File: src/rtl/fht_sequencer_if.sv
// Control and address bundle of the FHT address sequencer.
// master: host side (start/abort/length); slave: the sequencer.
interface fht_sequencer_if #(
    parameter int N_LOG2 = 10
);
    localparam int A_BIT = N_LOG2 - 2;

    logic             iSTART;
    logic             iABORT;
    logic [3:0]       iLOG2_LEN;
    logic [A_BIT-1:0] oADDR_RD;
    logic [A_BIT-1:0] oADDR_RD_ALT;
    logic [A_BIT-1:0] oADDR_WR;
    logic [A_BIT-1:0] oADDR_WR_ALT;
    logic [A_BIT-1:0] oADDR_COEF;
    logic [A_BIT-1:0] oSECTOR;
    logic             o2ND_PART_SUBSEC;
    logic             oST_ZERO;
    logic             oST_LAST;
    logic [3:0]       oSTAGE;
    logic             oWE_A;
    logic             oWE_B;
    logic             oSOURCE_DATA;
    logic             oBUSY;
    logic             oDONE;
    logic             oERR;

    modport master (
        output iSTART, iABORT, iLOG2_LEN,
        input  oADDR_RD, oADDR_RD_ALT, oADDR_WR, oADDR_WR_ALT,
        input  oADDR_COEF, oSECTOR, o2ND_PART_SUBSEC,
        input  oST_ZERO, oST_LAST, oSTAGE, oWE_A, oWE_B,
        input  oSOURCE_DATA, oBUSY, oDONE, oERR
    );

    modport slave (
        input  iSTART, iABORT, iLOG2_LEN,
        output oADDR_RD, oADDR_RD_ALT, oADDR_WR, oADDR_WR_ALT,
        output oADDR_COEF, oSECTOR, o2ND_PART_SUBSEC,
        output oST_ZERO, oST_LAST, oSTAGE, oWE_A, oWE_B,
        output oSOURCE_DATA, oBUSY, oDONE, oERR
    );
endinterface

File: src/rtl/fht_sequencer.sv
// Address/stage sequencer for an in-place 4-bank FHT.
// Ports: iCLK, iRESET (sync, active-low), bus (slave modport).
module fht_sequencer #(
    parameter int N_LOG2   = 10,
    parameter int PIPE_LAT = 2
) (
    input  logic           iCLK,
    input  logic           iRESET,
    fht_sequencer_if.slave bus
);
    localparam int A_BIT = N_LOG2 - 2;
    localparam logic [3:0] LMAX = 4'(N_LOG2);
    localparam logic [3:0] DC_LAST = 4'(PIPE_LAT);
    localparam logic [A_BIT-1:0] ONE = A_BIT'(1);

    typedef enum logic [1:0] {IDLE, RUN, DRAIN, DONE} state_t;

    state_t           state, nxt_state;
    logic [3:0]       s, nxt_s;
    logic [3:0]       len, nxt_len;
    logic [3:0]       dc, nxt_dc;
    logic [A_BIT-1:0] t, nxt_t;
    logic [A_BIT-1:0] d_last;
    logic             err_n;

    logic [3:0]       base_lg, shift, lg;
    logic [A_BIT-1:0] mask, u, half;
    logic [A_BIT-1:0] sec_n, alt_n, coef_n;
    logic             sec2_n, run_n, act_n;

    logic [A_BIT-1:0] rd_q, alt_q, sec_q, coef_q;
    logic             sec2_q, zero_q, last_q, src_q;
    logic             busy_q, done_q, err_q;

    logic             v_pipe   [PIPE_LAT];
    logic [A_BIT-1:0] wr_pipe  [PIPE_LAT];
    logic [A_BIT-1:0] wra_pipe [PIPE_LAT];

    // last read index of a stage: 2^(L-2)-1, wraps cleanly at L=N_LOG2
    assign d_last = (ONE << (len - 4'd2)) - ONE;

    always_comb begin
        nxt_state = state;
        nxt_s     = s;
        nxt_t     = t;
        nxt_dc    = dc;
        nxt_len   = len;
        err_n     = 1'b0;
        unique case (state)
            IDLE: begin
                if (bus.iSTART) begin
                    if (bus.iLOG2_LEN >= 4'd4 &&
                        bus.iLOG2_LEN <= LMAX) begin
                        nxt_state = RUN;
                        nxt_len   = bus.iLOG2_LEN;
                        nxt_s     = 4'd0;
                        nxt_t     = '0;
                    end else begin
                        err_n = 1'b1;
                    end
                end
            end
            RUN: begin
                if (t == d_last) begin
                    nxt_state = DRAIN;
                    nxt_t     = '0;
                    nxt_dc    = 4'd0;
                end else begin
                    nxt_t = t + ONE;
                end
            end
            DRAIN: begin
                if (dc == DC_LAST) begin
                    if (s == len - 4'd1) begin
                        nxt_state = DONE;
                    end else begin
                        nxt_state = RUN;
                        nxt_s     = s + 4'd1;
                    end
                end else begin
                    nxt_dc = dc + 4'd1;
                end
            end
            DONE: begin
                nxt_state = IDLE;
                nxt_s     = 4'd0;
            end
        endcase
    end

    // Sector geometry of the next read, as log2 of the sector size:
    // full depth on stages 0/1, then halving, never below 2 words.
    always_comb begin
        base_lg = nxt_len - 4'd2;
        shift   = (nxt_s > 4'd1) ? nxt_s - 4'd1 : 4'd0;
        lg      = (shift >= base_lg) ? 4'd1 : base_lg - shift;
        mask    = (ONE << lg) - ONE;
        half    = ONE << (lg - 4'd1);
        u       = nxt_t & mask;
        run_n   = (nxt_state == RUN);
        act_n   = run_n || (nxt_state == DRAIN);
        sec_n   = run_n ? (nxt_t >> lg) : '0;
        sec2_n  = run_n && (nxt_s != 4'd0) && (u >= half);
        if (!run_n)
            alt_n = '0;
        else if (nxt_s == 4'd0)
            alt_n = nxt_t;
        else
            alt_n = (nxt_t & ~mask) | ((~u + ONE) & mask);
    end

    // Coefficient ROM is sized for the longest transform, so the
    // reverse always spans the full bank address width.
    always_comb begin
        coef_n = '0;
        for (int i = 0; i < A_BIT; i++)
            coef_n[i] = sec_q[A_BIT-1-i];
    end

    always_ff @(posedge iCLK) begin
        if (!iRESET || bus.iABORT) begin
            state  <= IDLE;
            s      <= '0;
            t      <= '0;
            dc     <= '0;
            len    <= '0;
            rd_q   <= '0;
            alt_q  <= '0;
            sec_q  <= '0;
            coef_q <= '0;
            sec2_q <= 1'b0;
            zero_q <= 1'b0;
            last_q <= 1'b0;
            src_q  <= 1'b0;
            busy_q <= 1'b0;
            done_q <= 1'b0;
            err_q  <= 1'b0;
            for (int i = 0; i < PIPE_LAT; i++) begin
                v_pipe[i]   <= 1'b0;
                wr_pipe[i]  <= '0;
                wra_pipe[i] <= '0;
            end
        end else begin
            state  <= nxt_state;
            s      <= nxt_s;
            t      <= nxt_t;
            dc     <= nxt_dc;
            len    <= nxt_len;
            rd_q   <= run_n ? nxt_t : '0;
            alt_q  <= alt_n;
            sec_q  <= sec_n;
            coef_q <= coef_n;
            sec2_q <= sec2_n;
            zero_q <= act_n && (nxt_s == 4'd0);
            last_q <= act_n && (nxt_s == nxt_len - 4'd1);
            src_q  <= (nxt_state != IDLE) && nxt_s[0];
            busy_q <= (nxt_state != IDLE);
            done_q <= (nxt_state == DONE);
            err_q  <= err_n;
            v_pipe[0]   <= (state == RUN);
            wr_pipe[0]  <= rd_q;
            wra_pipe[0] <= alt_q;
            for (int i = 1; i < PIPE_LAT; i++) begin
                v_pipe[i]   <= v_pipe[i-1];
                wr_pipe[i]  <= wr_pipe[i-1];
                wra_pipe[i] <= wra_pipe[i-1];
            end
        end
    end

    // Drain is longer than the pipe, so s still names the
    // stage that owns the write leaving the pipe.
    assign bus.oWE_A = v_pipe[PIPE_LAT-1] & s[0];
    assign bus.oWE_B = v_pipe[PIPE_LAT-1] & ~s[0];

    assign bus.oADDR_RD         = rd_q;
    assign bus.oADDR_RD_ALT     = alt_q;
    assign bus.oADDR_WR         = wr_pipe[PIPE_LAT-1];
    assign bus.oADDR_WR_ALT     = wra_pipe[PIPE_LAT-1];
    assign bus.oADDR_COEF       = coef_q;
    assign bus.oSECTOR          = sec_q;
    assign bus.o2ND_PART_SUBSEC = sec2_q;
    assign bus.oST_ZERO         = zero_q;
    assign bus.oST_LAST         = last_q;
    assign bus.oSTAGE           = s;
    assign bus.oSOURCE_DATA     = src_q;
    assign bus.oBUSY            = busy_q;
    assign bus.oDONE            = done_q;
    assign bus.oERR             = err_q;
endmodule

File: src/flat_wrapper.sv
// flat-port wrapper written by rule: the top's interface ports become plain ports
module fht_sequencer_flat 
#(
    parameter int N_LOG2   = 10,
    parameter int PIPE_LAT = 2
)
  (iCLK, iRESET, bus_iSTART, bus_iABORT, bus_iLOG2_LEN, bus_oADDR_RD, bus_oADDR_RD_ALT, bus_oADDR_WR, bus_oADDR_WR_ALT, bus_oADDR_COEF, bus_oSECTOR, bus_o2ND_PART_SUBSEC, bus_oST_ZERO, bus_oST_LAST, bus_oSTAGE, bus_oWE_A, bus_oWE_B, bus_oSOURCE_DATA, bus_oBUSY, bus_oDONE, bus_oERR);
  fht_sequencer_if #(.N_LOG2(N_LOG2)) bus_i ();
  input  logic iCLK;
  input  logic iRESET;
  input wire logic [$bits(bus_i.iSTART)-1:0] bus_iSTART;
  input wire logic [$bits(bus_i.iABORT)-1:0] bus_iABORT;
  input wire logic [$bits(bus_i.iLOG2_LEN)-1:0] bus_iLOG2_LEN;
  output wire logic [$bits(bus_i.oADDR_RD)-1:0] bus_oADDR_RD;
  output wire logic [$bits(bus_i.oADDR_RD_ALT)-1:0] bus_oADDR_RD_ALT;
  output wire logic [$bits(bus_i.oADDR_WR)-1:0] bus_oADDR_WR;
  output wire logic [$bits(bus_i.oADDR_WR_ALT)-1:0] bus_oADDR_WR_ALT;
  output wire logic [$bits(bus_i.oADDR_COEF)-1:0] bus_oADDR_COEF;
  output wire logic [$bits(bus_i.oSECTOR)-1:0] bus_oSECTOR;
  output wire logic [$bits(bus_i.o2ND_PART_SUBSEC)-1:0] bus_o2ND_PART_SUBSEC;
  output wire logic [$bits(bus_i.oST_ZERO)-1:0] bus_oST_ZERO;
  output wire logic [$bits(bus_i.oST_LAST)-1:0] bus_oST_LAST;
  output wire logic [$bits(bus_i.oSTAGE)-1:0] bus_oSTAGE;
  output wire logic [$bits(bus_i.oWE_A)-1:0] bus_oWE_A;
  output wire logic [$bits(bus_i.oWE_B)-1:0] bus_oWE_B;
  output wire logic [$bits(bus_i.oSOURCE_DATA)-1:0] bus_oSOURCE_DATA;
  output wire logic [$bits(bus_i.oBUSY)-1:0] bus_oBUSY;
  output wire logic [$bits(bus_i.oDONE)-1:0] bus_oDONE;
  output wire logic [$bits(bus_i.oERR)-1:0] bus_oERR;
  assign bus_i.iSTART = bus_iSTART;
  assign bus_i.iABORT = bus_iABORT;
  assign bus_i.iLOG2_LEN = bus_iLOG2_LEN;
  assign bus_oADDR_RD = bus_i.oADDR_RD;
  assign bus_oADDR_RD_ALT = bus_i.oADDR_RD_ALT;
  assign bus_oADDR_WR = bus_i.oADDR_WR;
  assign bus_oADDR_WR_ALT = bus_i.oADDR_WR_ALT;
  assign bus_oADDR_COEF = bus_i.oADDR_COEF;
  assign bus_oSECTOR = bus_i.oSECTOR;
  assign bus_o2ND_PART_SUBSEC = bus_i.o2ND_PART_SUBSEC;
  assign bus_oST_ZERO = bus_i.oST_ZERO;
  assign bus_oST_LAST = bus_i.oST_LAST;
  assign bus_oSTAGE = bus_i.oSTAGE;
  assign bus_oWE_A = bus_i.oWE_A;
  assign bus_oWE_B = bus_i.oWE_B;
  assign bus_oSOURCE_DATA = bus_i.oSOURCE_DATA;
  assign bus_oBUSY = bus_i.oBUSY;
  assign bus_oDONE = bus_i.oDONE;
  assign bus_oERR = bus_i.oERR;
  fht_sequencer #(.N_LOG2(N_LOG2), .PIPE_LAT(PIPE_LAT)) u_core (.iCLK(iCLK), .iRESET(iRESET), .bus(bus_i));
endmodule
File: config.mk
export PLATFORM = ihp-sg13g2
export DESIGN_NAME = fht_sequencer_flat
export DESIGN_NICKNAME = d
export VERILOG_FILES = /design/src/rtl/fht_sequencer_if.sv /design/src/rtl/fht_sequencer.sv /design/src/flat_wrapper.sv
export SDC_FILE = /design/constraint.sdc
export NUM_CORES = 1
export LEC_CHECK = 0
export CORE_MARGIN = 17
export CORE_UTILIZATION = 55
export CTS_CLUSTER_DIAMETER = 80
export DETAILED_ROUTE_END_ITERATION = 7
export DONT_BUFFER_PORTS = 1
export GPL_TIMING_DRIVEN = 0
export HOLD_SLACK_MARGIN = 0.03
export MAX_ROUTING_LAYER = Metal4
export PLACE_DENSITY = 0.77
export SYNTH_ARGS = -nofsm -noshare
export SYNTH_HDL_FRONTEND = slang
export SYNTH_SLANG_ARGS = --single-unit
File: constraint.sdc
create_clock -name iCLK -period 3.2 [get_ports iCLK]
set_input_delay 0 -clock iCLK [delete_from_list [all_inputs] [get_ports iCLK]]
set_output_delay 0 -clock iCLK [all_outputs]
set_load 0.005 [all_outputs]
* Word level (Yosys, flattened, before mapping)
Memories as Yosys holds them, arrays and structs flattened.
Cells that the tools add are included.
** Storage, ports and cells
- Register bits :: 61
- Latch bits :: 0
- Memory bits (writable) :: 34
- ROM bits :: 0
- Bits of input ports :: 8
- Output and inout bits :: 61
- Logic and storage cells :: 122
- Memories kept :: 3
** Cells by class
- $add $sub $neg :: 13
- Multiply operators :: 0
- Divide/modulo/power cells :: 0
- Magnitude comparators :: 5
- Equal/unequal tests :: 12
- Shifts and indexed selects :: 4
- Mux-type cells :: 34
- Bitwise gates (word level) :: 18
- Reductions and logical operators :: 17
** Memories
- u_core.wr_pipe :: words 2, bits a word 8, read ports 2, clocked after memory_dff 0, write ports 2, RTL line fht_sequencer.sv:36 : logic [A_BIT-1:0] wr_pipe [PIPE_LAT];
- u_core.wra_pipe :: words 2, bits a word 8, read ports 2, clocked after memory_dff 0, write ports 2, RTL line fht_sequencer.sv:37 : logic [A_BIT-1:0] wra_pipe [PIPE_LAT];
- u_core.v_pipe :: words 2, bits a word 1, read ports 2, clocked after memory_dff 0, write ports 2, RTL line fht_sequencer.sv:35 : logic v_pipe [PIPE_LAT];
** Operator list (count)
- 8-bit two-way mux :: 8
- 4-bit two-way mux :: 11
- 8-bit AND :: 3
- 1-bit by 4-bit left shift with 8-bit output, first input constant :: 3
- 8-bit by 1-bit adder with 8-bit output, second input constant :: 2
- 8-bit inverter :: 2
- 8-bit one-hot mux with 2 select lines :: 1
- 4-bit by 1-bit subtractor with 4-bit output, second input constant :: 4
- 8-bit by 1-bit subtractor with 8-bit output, second input constant :: 2
- 4-bit one-hot mux with 3 select lines :: 1
- 2-bit two-way mux :: 5
- 4-bit by 1-bit adder with 4-bit output, second input constant :: 2
- 2-bit == test, second input constant :: 4
- 4-bit == test :: 2
- 8-bit == test :: 1
- 8-bit greater-or-equal comparator :: 1
- 8-bit bitwise OR :: 1
- 2-bit one-hot mux with 4 select lines :: 1
- 4-bit one-hot mux with 2 select lines :: 1
- 8-bit by 4-bit >> shifter with 8-bit output :: 1
- 4-bit by 2-bit subtractor with 4-bit output, second input constant :: 2
- 1-bit logical AND :: 6
- 1-bit two-way mux :: 6
- 1-bit bitwise OR :: 6
- 20 further kinds :: 27

* Logic depth before layout (Yosys ltp)
- Word-level depth :: 17
- Mapped depth :: 19
- Depth with buffers taken out :: 13

* Least setup slack after synthesis
No wires, ideal clock.
- Kind :: register to register
- Start point :: register u_core.s[0] (netlist: u_core.bus.oSTAGE[0])
- End point :: register u_core.sec_q[2] (netlist: u_core.bus.oSECTOR[2])
- Arrival :: 2375 ps
- Required time :: 3078 ps
- Slack :: 703 ps
- Stages on the path, launching flop included :: 18
- Buffers on the path :: 4
- Period minus slack after synthesis :: 2497 ps
- Path through :: dfrbpq_1 -> buf_8 -> and2_1 -> nand2_1 -> a221oi_1 -> buf_8 -> o21ai_1 -> nand2b_1 -> buf_4 -> a21o_1 -> a221oi_1 -> o21ai_1 -> buf_4 -> nor3_2 -> mux2_1 -> mux2_1 -> or2_1 -> a21oi_2
** On the way
- Word-level cells in the longest chain between the ends :: 9
- Elaborated cells on any way between the ends :: 20
- Classes of those cells :: add/sub (3); order compare (2); eq/ne (2); shift (1); mux (10); bitwise (1); reduce/logical (1)
** RTL lines
- start, declared :: RTL line fht_sequencer.sv:19 : logic [3:0] s, nxt_s;
- start signal, assigned :: RTL line fht_sequencer.sv:145 : s <= nxt_s;
- 4-bit by 1-bit adder with 4-bit output or 4-bit == test (tied branches) :: RTL line fht_sequencer.sv:78, fht_sequencer.sv:74
- 4-bit two-way mux :: RTL line fht_sequencer.sv:74 : if (s == len - 4'd1) begin
- 4-bit two-way mux :: RTL line fht_sequencer.sv:73 : if (dc == DC_LAST) begin
- 4-bit one-hot mux with 3 select lines :: RTL line fht_sequencer.sv:49 : unique case (state)
- 4-bit by 1-bit subtractor with 4-bit output or 4-bit by 1-bit > comparator with 1-bit output (tied branches) :: RTL line fht_sequencer.sv:95 : shift = (nxt_s > 4'd1) ? nxt_s - 4'd1 : 4'd0;
- 4-bit two-way mux :: RTL line fht_sequencer.sv:95
- 4-bit subtractor or 4-bit greater-or-equal comparator (tied branches) :: RTL line fht_sequencer.sv:96 : lg = (shift >= base_lg) ? 4'd1 : base_lg - shift;
- 4-bit two-way mux :: RTL line fht_sequencer.sv:96
- 8-bit by 4-bit >> shifter with 8-bit output :: RTL line fht_sequencer.sv:102 : sec_n = run_n ? (nxt_t >> lg) : '0;
- end signal, assigned :: RTL line fht_sequencer.sv:151 : sec_q <= sec_n;
- end, declared :: RTL line fht_sequencer.sv:31 : logic [A_BIT-1:0] rd_q, alt_q, sec_q, coef_q;
Parallel ways exist; a longest one is shown, timed or not.
A chain may end at the register's enable or synchronous reset.

* Final worst setup path
- Start point :: register u_core.len[2]
- End point :: register u_core.alt_q[6] (netlist: u_core.bus.oADDR_RD_ALT[6])
** On the way
- Word-level cells in the longest chain between the ends :: 17
- Elaborated cells on any way between the ends :: 39
- Classes of those cells :: add/sub (8); order compare (2); eq/ne (3); shift (2); mux (15); bitwise (7); reduce/logical (2)
** RTL lines
- start, declared :: RTL line fht_sequencer.sv:20 : logic [3:0] len, nxt_len;
- start signal, assigned :: RTL line fht_sequencer.sv:148 : len <= nxt_len;
- 4-bit by 1-bit subtractor with 4-bit output :: RTL line fht_sequencer.sv:74
- 4-bit == test :: RTL line fht_sequencer.sv:74
- 4-bit two-way mux :: RTL line fht_sequencer.sv:74
- 4-bit two-way mux :: RTL line fht_sequencer.sv:73
- 4-bit one-hot mux with 3 select lines :: RTL line fht_sequencer.sv:49
- 4-bit by 1-bit subtractor with 4-bit output or 4-bit by 1-bit > comparator with 1-bit output (tied branches) :: RTL line fht_sequencer.sv:95
- 4-bit two-way mux :: RTL line fht_sequencer.sv:95
- 4-bit subtractor or 4-bit greater-or-equal comparator (tied branches) :: RTL line fht_sequencer.sv:96
- 4-bit two-way mux :: RTL line fht_sequencer.sv:96
- 1-bit by 4-bit left shift with 8-bit output :: RTL line fht_sequencer.sv:97 : mask = (ONE << lg) - ONE;
- 8-bit by 1-bit subtractor with 8-bit output :: RTL line fht_sequencer.sv:97
- 8-bit AND :: RTL line fht_sequencer.sv:99 : u = nxt_t & mask;
- 8-bit inverter :: RTL line fht_sequencer.sv:109 : alt_n = (nxt_t & ~mask) | ((~u + ONE) & mask);
- 8-bit by 1-bit adder with 8-bit output :: RTL line fht_sequencer.sv:109
- 8-bit AND :: RTL line fht_sequencer.sv:109
- 8-bit bitwise OR :: RTL line fht_sequencer.sv:109
- 8-bit two-way mux :: RTL line fht_sequencer.sv:106 : else if (nxt_s == 4'd0)
- end signal, assigned :: RTL line fht_sequencer.sv:150 : alt_q <= alt_n;
- end, declared :: RTL line fht_sequencer.sv:31
Parallel ways exist; a longest one is shown, timed or not.

==> impl_metrics.py <==
metrics = {
    "setup_path": {
        "worstSetupStartpointType": "flip-flop",
        "cp.arrival_ns": 3.20,
        "regToRegStartpoint": "u_core.len[2]",
        "critPathRequiredTime_ns": 3.39,
        "crit_path_max_fanout": 8,
        "r2r-end": "u_core.bus.oADDR_RD_ALT[6]",
        "path_class": "reg -> reg",
        "r2r_setup_slack_ns": 0.19,
        "worst_setup_path_end_kind": "flip-flop",
        "reg2reg_depth": 17,
    },
    "timing": {
        "drv_slew": 0,
        "layout_worst_path_cycle_share_pct": 93.9,
        "worst_slew_pin_slew_ns": 0.459,
        "timing.final.setup_violations": 0,
        "clock_skew_ns": 0.00693,
        "max_slew_margin_pct": 81.7,
        "drv_fanout": 1,
        "totalNegativeSetupSlack_ns": 0,
        "timing.final.hold_violations": 0,
        "final_period_minus_worst_setup_slack_ns": 3.01,
        "fin_ws_ns": 0.194,
        "achievable-frequency_mhz": 333,
    },
    "final_layout": {
        "drive_above_1_share_pct": 7.84,
        "final_instance_count_excl_fillers": 791,
        "area_growth_from_synthesis_to_layout_pct": 15.5,
        "layout_utilization_pct": 66.2,
        "nFillCells": 873,
        "multi_input_gate_area_in_the_final_layout_um2": 4520,
        "final_net_count": 797,
        "seqCellArea_um2": 4510,
        "number_of_diodes_added_for_antenna_fixing": 0,
    },
    "clock_tree": {
        "root_buffer": "sg13g2_buf_4",
        "maximum_buffer_depth_of_the_clock_tree": 2,
        "path_clk_slew_ns": 0.04,
        "worstSkewPairLatency_ns": 0.33,
        "numCtsBuffers": 17,
        "cts_tree": "done",
        "cts.sinks": 92,
        "cts-htree-levels": 4,
    },
    "route": {
        "drt_iter0_markers": 391,
        "vias": 4720,
        "postRouteAntennaNets": 0,
        "metal2_length_mm": 10.1,
        "detail_route.first_pass.iterations": 5,
        "metal4RoutedLength_mm": 1.08,
        "routed-wl-metal3_mm": 8.25,
        "wire_per_inst_um": 24.6,
        "detail_route.wirelength_mm": 19.5,
        "topRoutingLayerUsed": "Metal4",
        "vias_per_cell": 5.97,
        "number_of_drc_violations_after_detailed_routing": 0,
    },
    "hold_path": {
        "min_delay_worst_endpoint": "u_core.bus.oST_LAST",
        "worst_hold_path.num_cells": 5,
        "hold_path_class": "in -> reg",
        "hold_path_startpoint": "bus_iLOG2_LEN[1]",
    },
    "logic_synthesis": {
        "synthesized_instance_count": 635,
        "synth.avg_cell_area_um2": 15.4,
        "ys_warn_count": 1,
        "synth_ff_type": "sg13g2_dfrbpq_1",
        "synth_cell_type_count": 36,
        "synth.cell_area_um2": 9800,
        "ys_ff_latch": 92,
        "ys_seq_area_share_pct": 46.0,
    },
    "floorplanning": {
        "design.core.area_um2": 17100,
        "floorplan.die.width_um": 167,
        "io-pin-count": 69,
        "core.rowCount": 34,
        "taps": 0,
        "die-area_um2": 28000,
        "die_height_um": 167,
        "start_util_pct": 57.3,
    },
    "power": {
        "irDropWorstVdd_mv": 5.45,
        "total_leakage_power_nw": 418,
        "powerDensity_nw_per_um2": 210,
    },
    "run_status": {
        "run_status": "complete, but fails checks",
        "violations": "max-fanout violations",
    },
    "grt": {
        "grt_antenna_before_repair": 0,
        "vias_in_the_first_global_route": 4612,
        "groute.usage.overall_pct": 13.4,
        "globalRoute.totalOverflow": 0,
        "maximum_number_of_pins_on_one_net_before_global_route_repair": 17,
        "grt_pass1_wl_mm": 31.3,
    },
    "place": {
        "detailed_place_hpwl_mm": 15.3,
        "dpl.cell_count": 754,
        "dp_slack_ns": -0.339,
        "place.port_buffers": 0,
        "gp_congestion": 0.625,
    },
    "run": {
        "drv.max_cap_violation_count": 0,
    },
}
per-stage QoR:
step / area [µm²] / total power, W / hold WS [ns]
finish: 11300 / 0.00237 / 0.0481
global route: 11300 / 0.00245 / 0.0631
CTS: 11200 / 0.00239 / 0.0368
detailed placement: 10700 / 0.00172 / 0.163
global placement: 10500 / 0.00171 / 0.162
floorplan: 10500 / 0.00168 / 0.125
report_power, final:
group / total [W] / internal [W] / switching (W)
clock network: 0.000657 / 0.000380 / 0.000277
registers: 0.00156 / 0.00156 / 0.00000150
logic: 0.000157 / 0.0000592 / 0.0000976
total: 0.00237 / 0.00200 / 0.000376
synthesized netlist by cell type (14+ instances only):
master / instances / area (µm²)
sg13g2_nor2b_1: 20 / 181
sg13g2_a21o_1: 14 / 178
sg13g2_and2_1: 58 / 526
sg13g2_nand2_1: 37 / 269
sg13g2_nand3_1: 20 / 181
sg13g2_nand2b_1: 18 / 163
sg13g2_inv_1: 19 / 103
sg13g2_xnor2_1: 15 / 218
sg13g2_a221oi_1: 15 / 218
sg13g2_o21ai_1: 48 / 435
sg13g2_buf_1: 47 / 341
sg13g2_nor2_1: 66 / 479
sg13g2_a22oi_1: 14 / 152
sg13g2_a21oi_1: 38 / 345
sg13g2_dfrbpq_1: 92 / 4510
sg13g2_mux2_1: 16 / 290
sg13g2_nor3_1: 22 / 200
layout make-up:
| cell class | instances | share of cell area [%] |
|---|---|---|
| Buffer | 68 | 6.08 |
| Tie cell | 93 | 5.97 |
| Clock buffer | 17 | 3.46 |
| Multi-Input combinational cell | 454 | 39.9 |
| Clock inverter | 4 | 0.192 |
| Inverter | 19 | 0.914 |
| Sequential cell | 92 | 39.8 |
| Timing Repair Buffer | 44 | 3.61 |
sequential cells by signal, summed over array words and instances (netlist names):
register                     count
u_core.t                         8
u_core.bus.oADDR_COEF            8
u_core.bus.oADDR_RD_ALT          8
u_core.bus.oSECTOR               8
u_core.v_pipe                    2
u_core.bus.oBUSY                 1
u_core.dc                        4
u_core.wr_pipe                  14
u_core.bus.oST_ZERO              1
u_core.bus.oERR                  1
u_core.len                       4
u_core.bus.oST_LAST              1
u_core.bus.oSTAGE                4
u_core.state                     2
u_core.bus.o2ND_PART_SUBSEC      1
u_core.bus.oADDR_RD              7
u_core.wra_pipe                 16
u_core.bus.oSOURCE_DATA          1
u_core.bus.oDONE                 1
metal layers:
metal | vias to the layer above | track usage, %
Metal2 | 2072 | 25.5
Metal3 | 236 | 14.1
Metal1 | 2412 | -
Metal5 | - | -
Metal4 | 0 | 0.243
repair_timing:
| action | in CTS | in global routing |
|---|---|---|
| setup buffers | 5 | 3 |
| resized for setup | 2 | 13 |
| pin swaps | 3 | 3 |
| endpoints found under the setup margin | 15 | 15 |
| hold endpoints to repair | 10 | 0 |
| hold buffers | 8 | 0 |
layout by cell type, fill, tap and decap left out, drive strengths merged, types with 10 or more instances in the layout:
cell type | synthesis | final
a21o | 14 | 14
a21oi | 40 | 40
a221oi | 15 | 15
a22oi | 14 | 14
and2 | 58 | 58
buf | 68 | 121
dfrbpq | 92 | 92
inv | 19 | 23
mux2 | 16 | 16
nand2 | 37 | 37
nand2b | 18 | 18
nand3 | 20 | 20
nor2 | 69 | 69
nor2b | 21 | 21
nor3 | 24 | 24
nor4 | 10 | 10
o21ai | 48 | 48
or2 | 12 | 12
tiehi | 1 | 92
xnor2 | 15 | 15
logic make-up (layout without fill, tap and decap cells):
logic type | after synthesis | in the layout | synth area share (%)
simple gates | 285 | 285 | 25.5
compound gates | 131 | 131 | 13.8
flops | 92 | 92 | 46.0
buf+inv | 87 | 152 | 8.06
xor+xnor | 21 | 21 | 3.11
mux | 17 | 17 | 3.35
other cells | 2 | 93 | 0.148
worst max-delay path by stage:
stage                                    start                          end  slack [ns]  cells after the start
after floorplan           u_core.bus.oSTAGE[0]        u_core.bus.oSECTOR[2]        0.70                     17
after global placement    u_core.bus.oSTAGE[0]  u_core.bus.o2ND_PART_SUBSEC        0.29                     17
after detailed placement  u_core.bus.oSTAGE[0]        u_core.bus.oSECTOR[0]       -0.34                     21
after CTS                        u_core.len[3]   u_core.bus.oADDR_RD_ALT[6]        0.02                     22
after global routing      u_core.bus.oSTAGE[2]        u_core.bus.oSECTOR[3]       -0.01                     22
final                            u_core.len[2]   u_core.bus.oADDR_RD_ALT[6]        0.19                     17
critical path, stage by stage, from the launching register on:
cell	delay [ns]
sg13g2_dfrbpq_1	0.18
sg13g2_buf_8	0.08
sg13g2_buf_2	0.12
sg13g2_inv_1	0.16
sg13g2_nor2_1	0.08
sg13g2_a221oi_1	0.18
sg13g2_a22oi_1	0.11
sg13g2_nor4_1	0.27
sg13g2_nand2b_1	0.13
sg13g2_buf_1	0.10
sg13g2_buf_1	0.18
sg13g2_o21ai_1	0.10
sg13g2_a21oi_1	0.33
sg13g2_nand4_1	0.23
sg13g2_a22oi_1	0.17
sg13g2_nand4_1	0.20
sg13g2_and3_1	0.14
sg13g2_nor3_2	0.11
Power figures use the tool's default switching activity.
